### config.mk
export PLATFORM = asap7
export DESIGN_NAME = sdes_ep_xor_stage
export DESIGN_NICKNAME = d
export VERILOG_FILES = /design/src/rtl/sdes_ep_xor_stage.sv
export SDC_FILE = /design/constraint.sdc
export NUM_CORES = 1
export LEC_CHECK = 0
export ABC_AREA = 1
export BUFFER_PORTS_ARGS = -buffer_cell BUFx2_ASAP7_75t_R
export CORE_AREA = 1 1 10.6 10.8
export CORNER = WC
export DETAILED_ROUTE_END_ITERATION = 10
export DIE_AREA = 0 0 11.6 11.8
export PLACE_DENSITY = 0.65
export SLEW_MARGIN = 20
export SYNTH_ARGS = -nofsm -noshare
export SYNTH_HDL_FRONTEND = slang
export SYNTH_SLANG_ARGS = --single-unit
### constraint.sdc
# times in ps, capacitances in fF
create_clock -name clk -period 520 [get_ports clk]
set_input_delay 52 -clock clk [delete_from_list [all_inputs] [get_ports clk]]
set_output_delay 52 -clock clk [all_outputs]
set_load 3 [all_outputs]
### src/rtl/sdes_ep_xor_stage.sv
// sdes_ep_xor_stage: registered S-DES Fk expansion/permutation + subkey XOR.
// Two-entry elastic buffer (output register O + one skid register S) with a
// registered inReady. The left nibble of the XOR result feeds S0 and the right
// nibble feeds S1. The L/R nibbles and the round tag travel alongside.
// Optional feature: define SDES_EPXOR_PARITY_EN to add outParity, the
// XOR-reduce of {leftSide,rightSide}, held with the payload.
module sdes_ep_xor_stage #(
   parameter int unsigned DEPTH_SKID = 1
) (
   input  logic       clk,
   input  logic       reset,
   input  logic       inValid,
   output logic       inReady,
   input  logic [0:7] inData,
   input  logic       inRound,
   input  logic       decryptMode,
   input  logic [0:7] k1,
   input  logic [0:7] k2,
   output logic       outValid,
   input  logic       outReady,
   output logic [0:3] leftSide,
   output logic [0:3] rightSide,
   output logic [0:3] passLeft,
   output logic [0:3] passRight,
   output logic       outRound
`ifdef SDES_EPXOR_PARITY_EN
   ,
   output logic       outParity
`endif
);

`ifdef SDES_EPXOR_PARITY_EN
   localparam int unsigned PW = 18;
`else
   localparam int unsigned PW = 17;
`endif

   // Only a single skid entry is implemented; any other depth must not build.
   generate
      if (DEPTH_SKID != 1) begin : g_bad_depth
         $error("sdes_ep_xor_stage: DEPTH_SKID must be 1");
      end
   endgenerate

   typedef enum logic [1:0] {
      ST_EMPTY = 2'd0,
      ST_ONE   = 2'd1,
      ST_FULL  = 2'd2
   } state_t;

   state_t        r_state;
   logic          r_out_valid;
   logic          r_in_ready;
   logic [0:PW-1] r_o;
   logic [0:PW-1] r_s;

   logic          w_sel;
   logic [0:7]    w_key;
   logic [0:7]    w_ep;
   logic [0:7]    w_x;
   logic [0:PW-1] w_pay;
   logic          w_accept;
   logic          w_drain;

   // Subkey choice: decryption runs the rounds with the keys swapped.
   assign w_sel = inRound ^ decryptMode;
   assign w_key = w_sel ? k2 : k1;

   // E/P of R = inData[4:7]: {R3,R0,R1,R2,R1,R2,R3,R0}, then subkey XOR.
   assign w_ep = {inData[7], inData[4], inData[5], inData[6],
                  inData[5], inData[6], inData[7], inData[4]};
   assign w_x  = w_ep ^ w_key;

   // Payload layout: XOR result, L/R pass-through, round tag (, parity).
`ifdef SDES_EPXOR_PARITY_EN
   assign w_pay = {w_x, inData, inRound, ^w_x};
`else
   assign w_pay = {w_x, inData, inRound};
`endif

   assign w_accept = inValid && r_in_ready;
   assign w_drain  = r_out_valid && outReady;

   // Occupancy FSM with O/S payload registers; inReady is the next !S.valid.
   always_ff @(posedge clk or posedge reset) begin
      if (reset) begin
         r_state     <= ST_EMPTY;
         r_out_valid <= 1'b0;
         r_in_ready  <= 1'b1;
         r_o         <= '0;
         r_s         <= '0;
      end else begin
         case (r_state)
            ST_EMPTY: begin
               if (w_accept) begin
                  r_o         <= w_pay;
                  r_out_valid <= 1'b1;
                  r_state     <= ST_ONE;
               end
            end
            ST_ONE: begin
               if (w_accept && w_drain) begin
                  r_o <= w_pay;
               end else if (w_accept) begin
                  r_s        <= w_pay;
                  r_in_ready <= 1'b0;
                  r_state    <= ST_FULL;
               end else if (w_drain) begin
                  r_out_valid <= 1'b0;
                  r_state     <= ST_EMPTY;
               end
            end
            ST_FULL: begin
               if (w_drain) begin
                  r_o        <= r_s;
                  r_in_ready <= 1'b1;
                  r_state    <= ST_ONE;
               end
            end
            default: begin
               r_state     <= ST_EMPTY;
               r_out_valid <= 1'b0;
               r_in_ready  <= 1'b1;
            end
         endcase
      end
   end

   assign inReady   = r_in_ready;
   assign outValid  = r_out_valid;
   assign leftSide  = r_o[0:3];
   assign rightSide = r_o[4:7];
   assign passLeft  = r_o[8:11];
   assign passRight = r_o[12:15];
   assign outRound  = r_o[16];
`ifdef SDES_EPXOR_PARITY_EN
   assign outParity = r_o[17];
`endif

endmodule
==> run_results.csv, run 1 <==
group,metric,value,unit
timing,max-slew-margin-rel,35.48,%
timing,drv_slew,0,
layout,syn2layout_area_growth,19.39,%
worst_setup_path,r2r-start,"r_state[0]",
yosys,syn_area_per_cell,0.1323,um2
layout,diodes,0,
worst_setup_path,path_cells,"NOR2x1 > NAND2x2 > OAI21x1 > NAND2x2 > BUFx5 > NAND2x1 > OAI21x1",
worst_setup_path,crit_path_end_kind,"flop",
worst_setup_path,crit_type,"reg2reg",
cts,cts_tree,"built",
worst_setup_path,critPathMaxFanout,26,
timing,period_needed,495.2,ps
placement,io_buffers,48,
timing,post-route-period-util,95.23,%
layout,layout.nets,422,
cts,cts_resized,0,
pwr,powerDensity,9378,nW/um2
hold_path,min_to,"r_s[15]",
yosys,ys.flop_type,"DFFASRHQNx1",
job,maxCapViolations,0,
floorplan,die_h,11.80,um
yosys,synth.most_common_cell,"AOI21x1",
placement,hpwl,575.9,um
drt,drtIter0Drc,35,
yosys,yosys-top-cells-count,"50 x AOI21x1, 49 x INVx1, 38 x DFFASRHQNx1",
layout,nFillCells,557,
layout,layout-drive-gt1-share,25.95,%
worst_setup_path,slowest_stage,"DFFASRHQNx1",
floorplan,initial_core_util,42.58,%
cts,cts_htree_levels,2,
cts,cts.sinks,38,
drt,vias_per_cell,5.972,
drt,drtPass1Iterations,2,
timing,worst_pin_slew,206.5,ps
pwr,pwr-share-comb,58.2,%
yosys,netlist.area_leader.share,36.42,%
drt,drt_wl_total,716,um
yosys,synthTopCellsByArea,"DFFASRHQNx1 36%, AOI21x1 15%, OAI21x1 10%",
cts,holdBufCountCts,7,
worst_setup_path,critPathArrivalTime,543,ps
placement,place_congestion,0.5336,
worst_setup_path,start_kind,"flop",
worst_setup_path,crit_start,"r_state[0]",
yosys,synthArstFlopShare,100.0,%
timing,timing.fmax,2.019,GHz
floorplan,die_w,11.60,um
timing,rsz0062_at_grt,"false",
global_route,grt_start_max_net_pins,28,
worst_setup_path,crit_required,568,ps
cts,clock_latency,80,ps
yosys,netlist_area,39.56,um2
pwr,p_int,240.9,uW
floorplan,core,92.90,um2
timing,skew,7.718,ps
yosys,synth.yosys.seq_area_share,36.42,%
pwr,pwr-share-clk,9.7,%
run_status,outcome,"finished clean",
drt,remaining_drc_errors,0,
cts,cts_root_buf,"BUFx2",
cts,clock_path_buffers,2,
worst_setup_path,reg2reg_depth,7,
yosys,ys_ff_latch,38,
pwr,seqPwrFrac,32.1,%
yosys,synth.distinct_cells,21,
pwr,vdd_drop_max,3.387,mV
floorplan,rows,36,
drt,drt-wirelength-per-cell,1.540,um
pwr,total_switching_power,201.6,uW
hold_path,hp-start,"inData[7]",
timing,final-hold-violation-count,0,
yosys,ys_warn_count,1,
cts,cts_setup_buffers,0,
cts,numCtsBuffers,5,
pwr,p_sw_share,45.52,%
yosys,yosys.area.top_type,"DFFASRHQNx1",
global_route,grt.total_usage,6.898,%
drt,ant_nets,0,
hold_path,hold-path-cell-count,2,
global_route,globalRouteOverflowTotal,0,
timing,fin_tns_setup,0,ps
worst_setup_path,ff2ff_setup_slack,25,ps
layout,fin_util,50.83,%
cts,clk_pin_slew,56,ps
global_route,first_global_vias,2695,
hold_path,holdCritPathClass,"in2reg",
yosys,netlist_instances,299,
pwr,power.total,442.8,uW
pwr,p_leak,0.4062,uW
timing,hold_slack,5.486,ps
global_route,grt_pass1_wl,1.227,mm
worst_setup_path,slowest_delay,147,ps
floorplan,dieArea,136.9,um2
drt,vias,2777,
worst_setup_path,timing.rr.end,"r_o[13]",
floorplan,ioPinCount,49,
timing,setup_viol,0,
==> through the flow <==
stage	setup WS (ps)	cell area [um2]	instances
6_report	24.79	47.22	465
5_1_grt	2.767	47.22	465
4_1_cts	28.63	47.15	464
3_5_place_dp	39.92	45.81	449
3_3_place_gp	48.35	45.81	449
2_1_floorplan	99.09	41.17	336
==> how the worst max path moves through the flow <==
stage / end / slack, ps
6_report: r_o[13] / 25
3_5_place_dp: r_o[13] / 40
2_1_floorplan: r_o[0] / 99
5_1_grt: r_o[13] / 3
4_1_cts: r_o[13] / 29
3_3_place_gp: r_o[13] / 48
==> placed cells by master, fill, tap and decap left out, drive strengths merged <==
cell type / count
BUF: 72
INV: 51
AOI21: 50
NAND2: 43
DFFASRHQN: 38
TIEHI: 38
OAI21: 35
AO21: 20
NOR2: 20
NAND3: 9
OA21: 8
AND3: 5
AND2: 2
AND4: 1
OR3: 1
==> power groups by stage <==
stage                     clock network (uW)  registers, uW  logic (uW)
after detailed placement                   0            145         259
after floorplan                            0            140         235
after global routing                    45.5            145         274
after CTS                               43.4            142         260
after global placement                     0            144         257
final                                   42.9            142         258
==> sequential cells by signal, summed over array words and instances, names as in the netlist <==
name,count
r_s,17
r_state,2
r_o,17
inReady,1
outValid,1
==> layer usage <==
metal	vias to the layer above	routed length, um	share of wire [%]	GRT usage (%)
M4	30	63	8.8	1.890
M3	112	340	47	13.59
M6	0	0	0	0
M5	0	31	4.3	2.360
M2	1528	281	39	15.99
M7	-	0	0	0
M1	1107	-	-	-
==> layout make-up <==
| class | instances | area [um2] | area share (%) |
|---|---|---|---|
| Multi-Input combinational cell | 194 | 21.17 | 44.83 |
| Sequential cell | 38 | 14.41 | 30.50 |
| Timing Repair Buffer | 65 | 4.797 | 10.16 |
| Inverter | 50 | 2.260 | 4.785 |
| Tap cell | 72 | 2.100 | 4.446 |
| Tie cell | 38 | 1.662 | 3.520 |
| Clock buffer | 7 | 0.7436 | 1.575 |
| Clock inverter | 1 | 0.08748 | 0.1852 |
==> critical path, delay by kind of cell (launching register included) <==
kind                   cells  cell delay, ps
AOI/OAI and AO/OA          2              52
buffers and inverters      1              79
DFF                        1             147
and+or+nand+nor            4             176
==> logic make-up after synthesis <==
logic type             Yosys count  share of synthesized area (%)
and+or+nand+nor                 81                          21.97
buffers and inverters           66                          9.952
AOI/OAI and AO/OA              113                          31.55
DFF                             38                          36.42
other                            1                         0.1106
Power figures use the tool's default switching activity.
==> run 2, diff against run 1 <==
--- a/config.mk
+++ b/config.mk
@@ -9,6 +9,7 @@
 export BUFFER_PORTS_ARGS = -buffer_cell BUFx2_ASAP7_75t_R
 export CORE_AREA = 1 1 10.6 10.8
 export CORNER = WC
+export CTS_BUF_LIST = BUFx2_ASAP7_75t_R
 export DETAILED_ROUTE_END_ITERATION = 10
 export DIE_AREA = 0 0 11.6 11.8
 export PLACE_DENSITY = 0.65
==> run 2 against run 1 <==
Net effect: sequential share of layout area is 0.17 points higher; first-iteration DRC count grew 14%; total power fell by 2.2%; global-route usage about the same; critical path depth stayed put; worst hold slack gained 0.80 ps; wire length increased by 0.42%; count of clock-buffer cells in the layout down 2; clock skew up 1.2 ps; via count increased by 0.76%.
==> run_results.csv, run 2 (synthesis results as in run 1) <==
group,metric,value,unit
global_route,globalRouteOverflowTotal,0,
pwr,powerDensity,9219,nW/um2
drt,m4WireLength,58,um
drt,vias,2798,
global_route,first_global_vias,2712,
layout,fin_util,50.55,%
worst_setup_path,crit_path_end_kind,"flop",
worst_setup_path,crit_required,568,ps
timing,drv_slew,0,
drt,drt-m2-wl,287,um
layout,syn2layout_area_growth,18.72,%
worst_setup_path,slowest_stage,"DFFASRHQNx1",
layout,layout.nets,422,
cts,cts.sinks,38,
cts,clk_pin_slew,58,ps
worst_setup_path,slowest_delay,147,ps
worst_setup_path,path_cells,"NOR2x1 > NAND2x2 > OAI21x1 > NAND2x2 > BUFx5 > NAND2x1 > OAI21x1",
hold_path,holdCritPathClass,"in2reg",
timing,skew,8.954,ps
worst_setup_path,crit_type,"reg2reg",
job,maxCapViolations,0,
timing,post-route-period-util,95.31,%
cts,cts_resized,0,
pwr,p_leak,0.4001,uW
timing,fin_tns_setup,0,ps
run_status,outcome,"finished clean",
floorplan,dieArea,136.9,um2
worst_setup_path,critPathArrivalTime,543,ps
cts,clock_latency,81,ps
timing,period_needed,495.6,ps
placement,hpwl,575.9,um
floorplan,ioPinCount,49,
layout,layout-drive-gt1-share,25.95,%
timing,setup_viol,0,
global_route,grt_pass1_wl,1.231,mm
layout,layout.cells.non_filler,465,
layout,top_regs,"r_o: 17 flops, r_s: 17 flops, r_state: 2 flops",
timing,max-slew-margin-rel,35.24,%
floorplan,die_w,11.60,um
cts,cts_htree_levels,2,
timing,final-hold-violation-count,0,
timing,timing.fmax,2.018,GHz
cts,numCtsBuffers,5,
drt,drtIter0Drc,40,
timing,worst_pin_slew,207.2,ps
timing,rsz0062_at_grt,"false",
drt,m3_wirelength,342,um
global_route,grt.total_usage,6.925,%
floorplan,initial_core_util,42.58,%
placement,io_buffers,48,
layout,final_common_cell,"BUFx2",
floorplan,die_h,11.80,um
drt,ant_nets,0,
layout,diodes,0,
drt,routed.top_layer,"M5",
cts,clock_path_buffers,2,
drt,drt_wl_total,719,um
pwr,vdd_drop_max,3.301,mV
layout,final_cell_mix,"68 x BUFx2, 50 x AOI21x1, 47 x INVx1",
worst_setup_path,start_kind,"flop",
placement,dp.cells,449,
floorplan,rows,36,
cts,cts_root_buf,"BUFx2",
floorplan,core,92.90,um2
drt,vias_per_cell,6.017,
drt,remaining_drc_errors,0,
global_route,grt_start_max_net_pins,28,
worst_setup_path,critPathMaxFanout,26,
drt,drtPass1Iterations,2,
placement,place_congestion,0.5336,
drt,drt-wirelength-per-cell,1.546,um
cts,cts_tree,"built",
run 2: cell count changes in the layout (fill, tap and decap cells not counted):
| cell | before | now |
|---|---|---|
| BUFx10 | 1 | 0 |
| BUFx8 | 1 | 0 |
| INVx2 | 2 | 4 |
run 2: per-stage QoR:
step / hold WS, ps / setup slack [ps] / total power, uW / cell area (um2)
after global placement: 91.41 / 48.35 / 401.0 / 45.81
after global routing: 1.578 / 1.386 / 453.9 / 46.96
after floorplan: 62.60 / 99.09 / 374.7 / 41.17
after detailed placement: 91.78 / 39.92 / 403.7 / 45.81
after CTS: 0.7491 / 27.19 / 435.8 / 46.89
final: 6.284 / 24.41 / 432.9 / 46.96
run 2: critical path: cells and delay by family (launching register included):
kind / cells / cell delay (ps)
AND/OR/NAND/NOR: 4 / 175
flip-flops: 1 / 147
buffers and inverters: 1 / 78
AO/OA/AOI/OAI: 2 / 52
run 2: routing by layer:
metal	up-vias	GRT usage [%]
M1	1107	-
M2	1550	16.07
M3	111	13.71
M4	30	1.890
M5	0	2.268
M6	0	0
M7	-	0
run 2: cell type report:
cell class | count | area (um2)
clock inverter | 3 | 0.2041
tie | 38 | 1.662
tap | 72 | 2.100
inverter | 50 | 2.260
clock buffer | 5 | 0.3645
sequential | 38 | 14.41
fill | 560 | 45.94
multi-input combinational | 194 | 21.17
timing repair buffer | 65 | 4.797
run 2: where the power goes:
part	internal [uW]	leakage, uW	total, uW	switching (uW)
sequential	122	0.0933	142	20.6
clock	9.37	0.00754	32.7	23.3
combinational	99.3	0.299	258	158
total	230	0.400	433	202
run 2: repair_timing:
| item | CTS | global route |
|---|---|---|
| setup endpoints to repair | 0 | 0 |
| endpoints found under the hold margin | 11 | 1 |
| setup buffers | 0 | 0 |
| hold buffers | 7 | 1 |
run 2: path summary, 6_finish.rpt:
path	startpoint	to	slack, ps	cells after the start
min in group asynchronous	reset	r_o[3]	23	3
setup reg to reg	r_state[0]	r_o[13]	24	7
hold / removal	inData[7]	r_s[15]	6	2
setup / recovery	r_state[0]	r_o[13]	24	7
hold reg to reg	outValid	outValid	89	1
max in group asynchronous	reset	r_s[14]	363	4
==> run 3, diff against run 2 <==
==> constraint.sdc (replaced) <==
# times in ps, capacitances in fF
create_clock -name clk -period 520 [get_ports clk]
set_input_delay 26 -clock clk [delete_from_list [all_inputs] [get_ports clk]]
set_output_delay 26 -clock clk [all_outputs]
set_load 3 [all_outputs]
==> run 3 against run 2 <==
Net effect: sequential share of layout area fell by 0.81 points; worst setup slack better by 37 ps; utilization grew 1.4 points; count of clock-buffer cells in the layout unchanged; via count up 0.43%; critical path type unchanged; highest routed layer unchanged.
==> run_results.csv, run 3 (synthesis results as in run 1) <==
group,metric,value,unit
layout,diodes,0,
drt,m3_wirelength,359,um
worst_setup_path,crit_start,"r_state[0]",
worst_setup_path,cp-endpoint,"r_s[9]",
drt,drt-wirelength-per-cell,1.528,um
cts,cts_resized,0,
cts,clock_path_buffers,2,
placement,place_congestion,0.5384,
hold_path,holdCritPathClass,"in2reg",
drt,vias_per_cell,5.866,
floorplan,rows,36,
global_route,globalRouteOverflowTotal,0,
placement,io_buffers,48,
pwr,power.total,439.0,uW
timing,max-slew-margin-rel,36.60,%
layout,final_common_cell,"BUFx2",
global_route,grt_start_max_net_pins,28,
floorplan,dieArea,136.9,um2
placement,hpwl,582.6,um
job,maxCapViolations,0,
pwr,p_leak,0.4194,uW
worst_setup_path,timing.rr.end,"r_s[9]",
global_route,first_global_vias,2707,
drt,drt_wl_total,732,um
worst_setup_path,critPathArrivalTime,514,ps
timing,hold_slack,3.796,ps
pwr,vdd_drop_max,2.943,mV
timing,rsz0062_at_grt,"false",
floorplan,ioPinCount,49,
worst_setup_path,critPathMaxFanout,27,
worst_setup_path,start_kind,"flop",
global_route,grt_pass1_wl,1.257,mm
drt,drt-m2-wl,287,um
cts,cts.sinks,38,
cts,clock_latency,81,ps
cts,cts_setup_buffers,0,
floorplan,initial_core_util,42.58,%
timing,drv_slew,0,
worst_setup_path,r2r-start,"r_state[0]",
drt,vias,2810,
worst_setup_path,crit_required,576,ps
run_status,outcome,"finished clean",
worst_setup_path,crit_path_end_kind,"flop",
cts,cts_tree,"built",
cts,holdBufCountCts,18,
timing,timing.fmax,2.181,GHz
floorplan,die_w,11.60,um
timing,final-hold-violation-count,0,
timing,period_needed,458.5,ps
floorplan,die_h,11.80,um
layout,final_cell_mix,"78 x BUFx2, 50 x AOI21x1, 47 x INVx1",
floorplan,core,92.90,um2
timing,worst_pin_slew,202.9,ps
drt,m4WireLength,59,um
timing,fin_tns_setup,0,ps
layout,layout.nets,436,
drt,drtIter0Drc,84,
cts,numCtsBuffers,5,
timing,skew,9.485,ps
timing,post-route-period-util,88.18,%
global_route,grt.total_usage,7.023,%
worst_setup_path,ff2ff_setup_slack,61,ps
drt,ant_nets,0,
drt,drtPass1Iterations,4,
timing,setup_viol,0,
cts,cts_root_buf,"BUFx2",
worst_setup_path,reg2reg_depth,5,
cts,clk_pin_slew,61,ps
pwr,powerDensity,9103,nW/um2
layout,syn2layout_area_growth,21.93,%
cts,cts_htree_levels,2,
worst_setup_path,crit_type,"reg2reg",
drt,remaining_drc_errors,0,
layout,top_regs,"r_o: 17 flops, r_s: 17 flops, r_state: 2 flops",
layout,nFillCells,531,
layout,layout-drive-gt1-share,28.50,%
==> run 3: changes by cell type in the layout (fill, tap and decap cells not counted) <==
cell | before | now
BUFx2 | 68 | 78
BUFx4f | 0 | 3
INVx2 | 4 | 2
INVx3 | 0 | 2
BUFx6f | 0 | 1
INVx4 | 2 | 1
INVx5 | 0 | 1
==> run 3: cell type report <==
class	count	area (um2)	area share, %
Tap cell	72	2.100	4.353
Clock inverter	3	0.2479	0.5139
Sequential cell	38	14.41	29.87
Multi-Input combinational cell	194	21.17	43.89
Tie cell	38	1.662	3.446
Inverter	50	2.260	4.686
Clock buffer	5	0.3645	0.7557
Timing Repair Buffer	79	6.022	12.48
==> run 3: report_power, final <==
part / internal (uW) / switching [uW]
clock: 10.2 / 24.4
combinational: 103 / 159
sequential: 122 / 20.3
==> run 3: layer usage <==
layer	up-vias	part of all wire [%]	track usage (%)
M2	1528	39	16.45
M4	30	8.1	2.210
M7	-	0	0
M6	0	0	0
M5	0	3.4	2.023
M3	117	49	13.75
M1	1135	-	-
==> run 3: worst min path at each step <==
stage,start,end,slack (ps),cells after the start
2_1_floorplan,inData[5],r_s[13],37,1
3_3_place_gp,inData[1],r_s[9],66,2
3_5_place_dp,inData[3],r_s[11],67,2
4_1_cts,k1[4],r_o[4],2,5
5_1_grt,k1[4],r_o[4],2,5
6_report,k1[4],r_o[4],4,5
==> run 3: worst max-delay path, cell delays in order, from the launching register on <==
cell and delay (ps):
DFFASRHQNx1 148, NOR2x1 61, NAND2x2 58, NOR2x2 99, NOR2x1 31, AO21x1 32
==> run 3: through the flow <==
step	instance area [um2]	setup slack (ps)	util, %	cells
after floorplan	41.17	99.09	-	336
after global placement	45.80	83.08	49.29	448
after detailed placement	45.80	72.83	49.29	448
after CTS	47.72	62.77	51.37	474
after global routing	48.23	37.00	51.91	479
final	48.23	61.45	51.91	479
